## config.mk

```make
export PLATFORM = ihp-sg13g2
export DESIGN_NAME = mux2_n_to_n
export DESIGN_NICKNAME = d
export VERILOG_FILES = /design/src/rtl/mux2_n_to_n_pkg.sv /design/src/rtl/mux2_comb.sv /design/src/rtl/mux2_n_to_n.sv
export SDC_FILE = /design/constraint.sdc
export NUM_CORES = 1
export LEC_CHECK = 0
export BUFFER_PORTS_ARGS = -buffer_cell sg13g2_buf_2
export CORE_ASPECT_RATIO = 0.7
export CORE_UTILIZATION = 38
export CTS_CLUSTER_DIAMETER = 50
export DETAILED_ROUTE_END_ITERATION = 6
export GPL_TIMING_DRIVEN = 0
export PLACE_DENSITY_LB_ADDON = 0.12
export SLEW_MARGIN = 20
export SYNTH_ARGS = -nofsm -noshare
export SYNTH_HDL_FRONTEND = slang
export SYNTH_HIERARCHICAL = 1
export SYNTH_SLANG_ARGS = --single-unit
```

## constraint.sdc

```tcl
create_clock -name clk -period 0.8 [get_ports clk]
set_input_delay 0.16 -clock clk [delete_from_list [all_inputs] [get_ports clk]]
set_output_delay 0.16 -clock clk [all_outputs]
set_load 0.03 [all_outputs]
```

## src/rtl/mux2_n_to_n_pkg.sv

```systemverilog
// Shared defaults for the two-input word selector and its optional output register.
package mux2_n_to_n_pkg;

  localparam int N_DEFAULT       = 32;
  localparam int REG_OUT_DEFAULT = 1;

endpackage

```

## src/rtl/mux2_comb.sv

```systemverilog
// Purely combinational 2:1 word selector; an unknown select propagates as X in simulation.
module mux2_comb #(
  parameter int N = 32
) (
  input  logic [N-1:0] zero_src_i,
  input  logic [N-1:0] one_src_i,
  input  logic         sel_i,
  output logic [N-1:0] out_o
);

  // The default arm yields X for an X/Z select and is a don't-care for synthesis.
  always_comb begin
    out_o = zero_src_i;
    case (sel_i)
      1'b0:    out_o = zero_src_i;
      1'b1:    out_o = one_src_i;
      default: out_o = 'x;
    endcase
  end

endmodule

```

## src/rtl/mux2_n_to_n.sv

```systemverilog
// N-bit 2:1 mux with an optional one-cycle registered copy and a post-reset valid flag.
module mux2_n_to_n
  import mux2_n_to_n_pkg::*;
#(
  parameter int N       = N_DEFAULT,
  parameter int REG_OUT = REG_OUT_DEFAULT
) (
  input  logic         clk,
  input  logic         reset,
  input  logic [N-1:0] zeroSource,
  input  logic [N-1:0] oneSource,
  input  logic         select,
  output logic [N-1:0] out,
  output logic [N-1:0] out_q,
  output logic         out_valid
);

  mux2_comb #(.N(N)) u_mux (
    .zero_src_i (zeroSource),
    .one_src_i  (oneSource),
    .sel_i      (select),
    .out_o      (out)
  );

  if (REG_OUT != 0) begin : g_reg
    logic [N-1:0] data_d, data_q;
    logic         vld_q;

    assign data_d = out;

    // Output register stage: one sample per edge, cleared by reset.
    always_ff @(posedge clk) begin
      if (reset) begin
        data_q <= '0;
        vld_q  <= 1'b0;
      end else begin
        data_q <= data_d;
        vld_q  <= 1'b1;
      end
    end

    assign out_q     = data_q;
    assign out_valid = vld_q;
  end else begin : g_noreg
    assign out_q     = '0;
    assign out_valid = 1'b0;
  end

endmodule

```

Word-level counts from Yosys, hierarchy flattened
Index checks and enable logic that the tools add are counted.
{"block": "totals", "in_bits": 67, "out_inout_bits": 65, "word_cells": 5, "register_bits": 33}
{"block": "op_classes", "n_bitwise": 1, "n_mux": 2}
{"cell": "$pmux W32 S2", "count": 1}
{"cell": "$mux W1", "count": 1}
{"cell": "$not A1 Y1", "count": 1}

Logic depth before layout (Yosys ltp)
{"block": "depth", "depth_word": 2, "mapped_depth": 4, "ltp_nobuf": 2}

Cells and area by module
The synthesis kept the hierarchy.
{"module": "mux2_n_to_n", "cells_each": 71, "n_inst": 1, "seq_area_each_um2": 1616.6, "area_each_um2": 2206.3}
{"module": "mux2_comb", "cells_each": 36, "n_inst": 1, "seq_area_each_um2": 0.0, "area_each_um2": 765.7}

Least setup slack after synthesis
No wires, ideal clock.
{"block": "synth_path", "path_type": "in2reg", "start": "in select", "end": "reg g_reg.data_q[0] (netlist: out_q[0])", "setup_ns": 0.118, "path_slack_ns": 0.034, "cell_stages": 4, "path_buffers": 2, "arrival_time_ns": 0.647, "required_time_ns": 0.682, "path_cell_list": "buf_16 buf_16 mux2_1 nor2b_2"}
{"block": "synth_via", "elab_chain_len": 2}
{"item": "start: declaration", "line_no": "mux2_n_to_n.sv:12", "text": "input logic select,"}
{"item": "$not A1 Y1", "line_no": "mux2_comb.sv:14", "text": "case (sel_i)"}
{"item": "$pmux W32 S2 (*)", "line_no": "mux2_comb.sv:14"}
{"item": "via out[0]", "line_no": "mux2_n_to_n.sv:13", "text": "output logic [N-1:0] out,"}
{"item": "end signal: assignment", "line_no": "mux2_n_to_n.sv:37", "text": "data_q <= data_d;"}
{"item": "end: declaration", "line_no": "mux2_n_to_n.sv:26", "text": "logic [N-1:0] data_d, data_q;"}
The timed path passes the listed nets; every way through them passes the cells marked *.
A chain may end at the register's enable or synchronous reset.

Final worst setup path
{"block": "layout_path", "start": "in select", "end": "out out[17]"}
{"block": "layout_via", "elab_chain_len": 2}
{"item": "$not A1 Y1", "line_no": "mux2_comb.sv:14"}
{"item": "$pmux W32 S2 (*)", "line_no": "mux2_comb.sv:14"}
{"item": "end: declaration", "line_no": "mux2_n_to_n.sv:13"}
Every way passes the cells marked *; elsewhere a longest branch is shown, timed or not.

==> impl_metrics.ini <==
[outcome]
violations = negative setup slack
status = complete, but fails checks

[global_routing]
grt_max_degree = 9
grt_pass1_vias = 1477
grt_overflow = 0
gr-usage-all-layers_pct = 6.500
antenna_found_initial = 0
grt_pass1_wl_mm = 10.74

[floorplan]
die_x_um = 140.7
core.rowCount = 19
taps = 0
core_area_sq_um = 7550
start_util_pct = 39.37
io_pins = 132
die_area_sq_um = 15330
die_y_um = 109.0

[power]
switchingPower_mw = 0.8697
switching_share_pct = 20.52
clkPwrFrac_pct = 19.7
internal_power_mw = 3.369
total_leakage_power_nw = 199.6
ir_drop_v = 0.008425
pwr-share-seq_pct = 55.4
comb_power_share_pct = 24.8
p_per_area_nw_per_um2 = 810.3

[layout]
antenna_cells = 0
final.fill_count = 357
utilization_pct = 69.29
drive_gt1_share_pct = 57.23
multi_input_area_sq_um = 983.4
final_common_cell = buf_2
final_cell_mix = 103 x buf_2, 33 x dfrbpq_1, 33 x tiehi
final_nets = 380
register_area_sq_um = 1617
synthToLayoutAreaGrowth_pct = 76.01
instances_no_fill = 318

[place]
hpwl_mm = 5.976
numPortBuffers = 129
gp_congestion = 0.5892
dpl.cell_count = 274

[clock_network]
tritoncts = done
cts_buffers = 9
hold_buffers = 0
clock-sinks = 33
path_clk_slew_ps = 40
htreeDepth = 3
clockRootBuffer = buf_4
ctsLongestPathBuffers = 2

[detailed_routing]
drc_errors = 0
vias = 1320
wl_mm = 7.637
drt_iter0_drc = 49
vias_per_cell = 4.151
antenna_left = 0
first_pass_iters = 4
avgRoutedWirePerCell_um = 24.02

[critical_path]
crit_fanout = 8
start_kind = primary input
cp.required_ps = 640
critPathKind = primary input to primary output
arrival_ps = 650
critPathCaptureType = primary output
endpoint = out[17]
worstSetupStartpoint = select

[sta]
slew-limit-headroom_pct = 90.05
rsz0062_at_grt = true
period_share_pct = 100.8
setup_violations = 2
setup_ws_ps = -6.373
hold_violations = 0
layout_min_cycle_time_ps = 806.4
worst_pin_slew_ps = 249.5
slew_viol_final = 0
fmax_ghz = 1.240
drv_fanout = 0

[yosys]
syn_inst = 107
ys_ff_latch = 33
synth_cell_types = 8
avgSynthCellArea_sq_um = 27.78
ys_warn_count = 4
synth-seq-area-share_pct = 54.40
netlist_area_sq_um = 2972

[worst_hold_path]
hp-class = primary input to register

[job]
drv_cap = 0
-- area by class of cell --
type,instances,area share [%]
clock inverter,7,0.7284
multi-input combinational,64,18.80
sequential,33,30.91
clock buffer,9,2.497
inverter,1,0.1041
timing repair buffer,163,35.45
buffer,8,6.937
tie,33,4.579
-- cells by family after synthesis --
| group | share of synthesized area [%] |
|---|---|
| multiplexers | 19.66 |
| AND/OR/NAND/NOR | 13.31 |
| flip-flops | 54.40 |
| buffers and inverters | 12.39 |
| other | 0.2442 |
-- metrics by stage --
stage | power (mW) | setup WS (ps) | cell area, sq um | setup TNS, ps | hold WS (ps)
2_1_floorplan | 2.909 | 34.42 | 3204 | 0 | 281.2
3_5_place_dp | 3.222 | -220.2 | 4418 | -8196 | 288.3
4_1_cts | 4.167 | -0.2038 | 4953 | -0.3926 | 49.73
6_report | 4.239 | -6.373 | 5231 | -7.339 | 60.82
3_3_place_gp | 3.208 | 42.37 | 4375 | 0 | 287.5
5_1_grt | 4.401 | -32.83 | 5231 | -399.0 | 43.14
-- per-layer routing --
layer,up-vias,global-route usage (%),wire (um)
Metal1,766,-,-
Metal2,542,16.23,4365
Metal3,12,10.41,3239
Metal4,0,0,32
Metal5,-,0,0
-- cells in the mapped netlist --
master    instances  area share, %
buf_16            8             12
dfrbpq_1         33             54
inv_1             1           0.18
mux2_1           30             18
mux2_2            2            1.3
nor2b_1           3           0.92
nor2b_2          29             12
tiehi             1           0.24
-- worst min path at each step --
stage | endpoint | cells past startpoint | startpoint
finish | out_q[30]$_SDFF_PP0_ | 2 | reset
floorplan | out_q[29]$_SDFF_PP0_ | 2 | reset
detailed placement | out_q[30]$_SDFF_PP0_ | 2 | reset
global route | out_q[29]$_SDFF_PP0_ | 2 | reset
global placement | out_q[30]$_SDFF_PP0_ | 2 | reset
CTS | out_q[30]$_SDFF_PP0_ | 2 | reset
-- repair_timing --
action / in CTS / in global routing
setup buffers: 13 / 15
resized for setup: 39 / 21
pin swaps: 0 / 0
setup endpoints to repair: 24 / 26
-- worst max-delay path, stage by stage --
cell and delay (ps):
buf_16 60, buf_16 70, buf_16 70, mux2_1 190, buf_8 100
-- sequential cells by signal (all words and copies together) (netlist names) --
signal     flops
out_q         32
out_valid      1
-- power groups by stage --
stage | registers (mW) | logic (mW) | clock network, mW
2_1_floorplan | 2.47 | 0.439 | 0
3_3_place_gp | 2.37 | 0.838 | 0
3_5_place_dp | 2.37 | 0.849 | 0
4_1_cts | 2.35 | 0.953 | 0.865
5_1_grt | 2.35 | 1.11 | 0.940
6_report | 2.35 | 1.05 | 0.836
(Power assumes the default switching activity.)
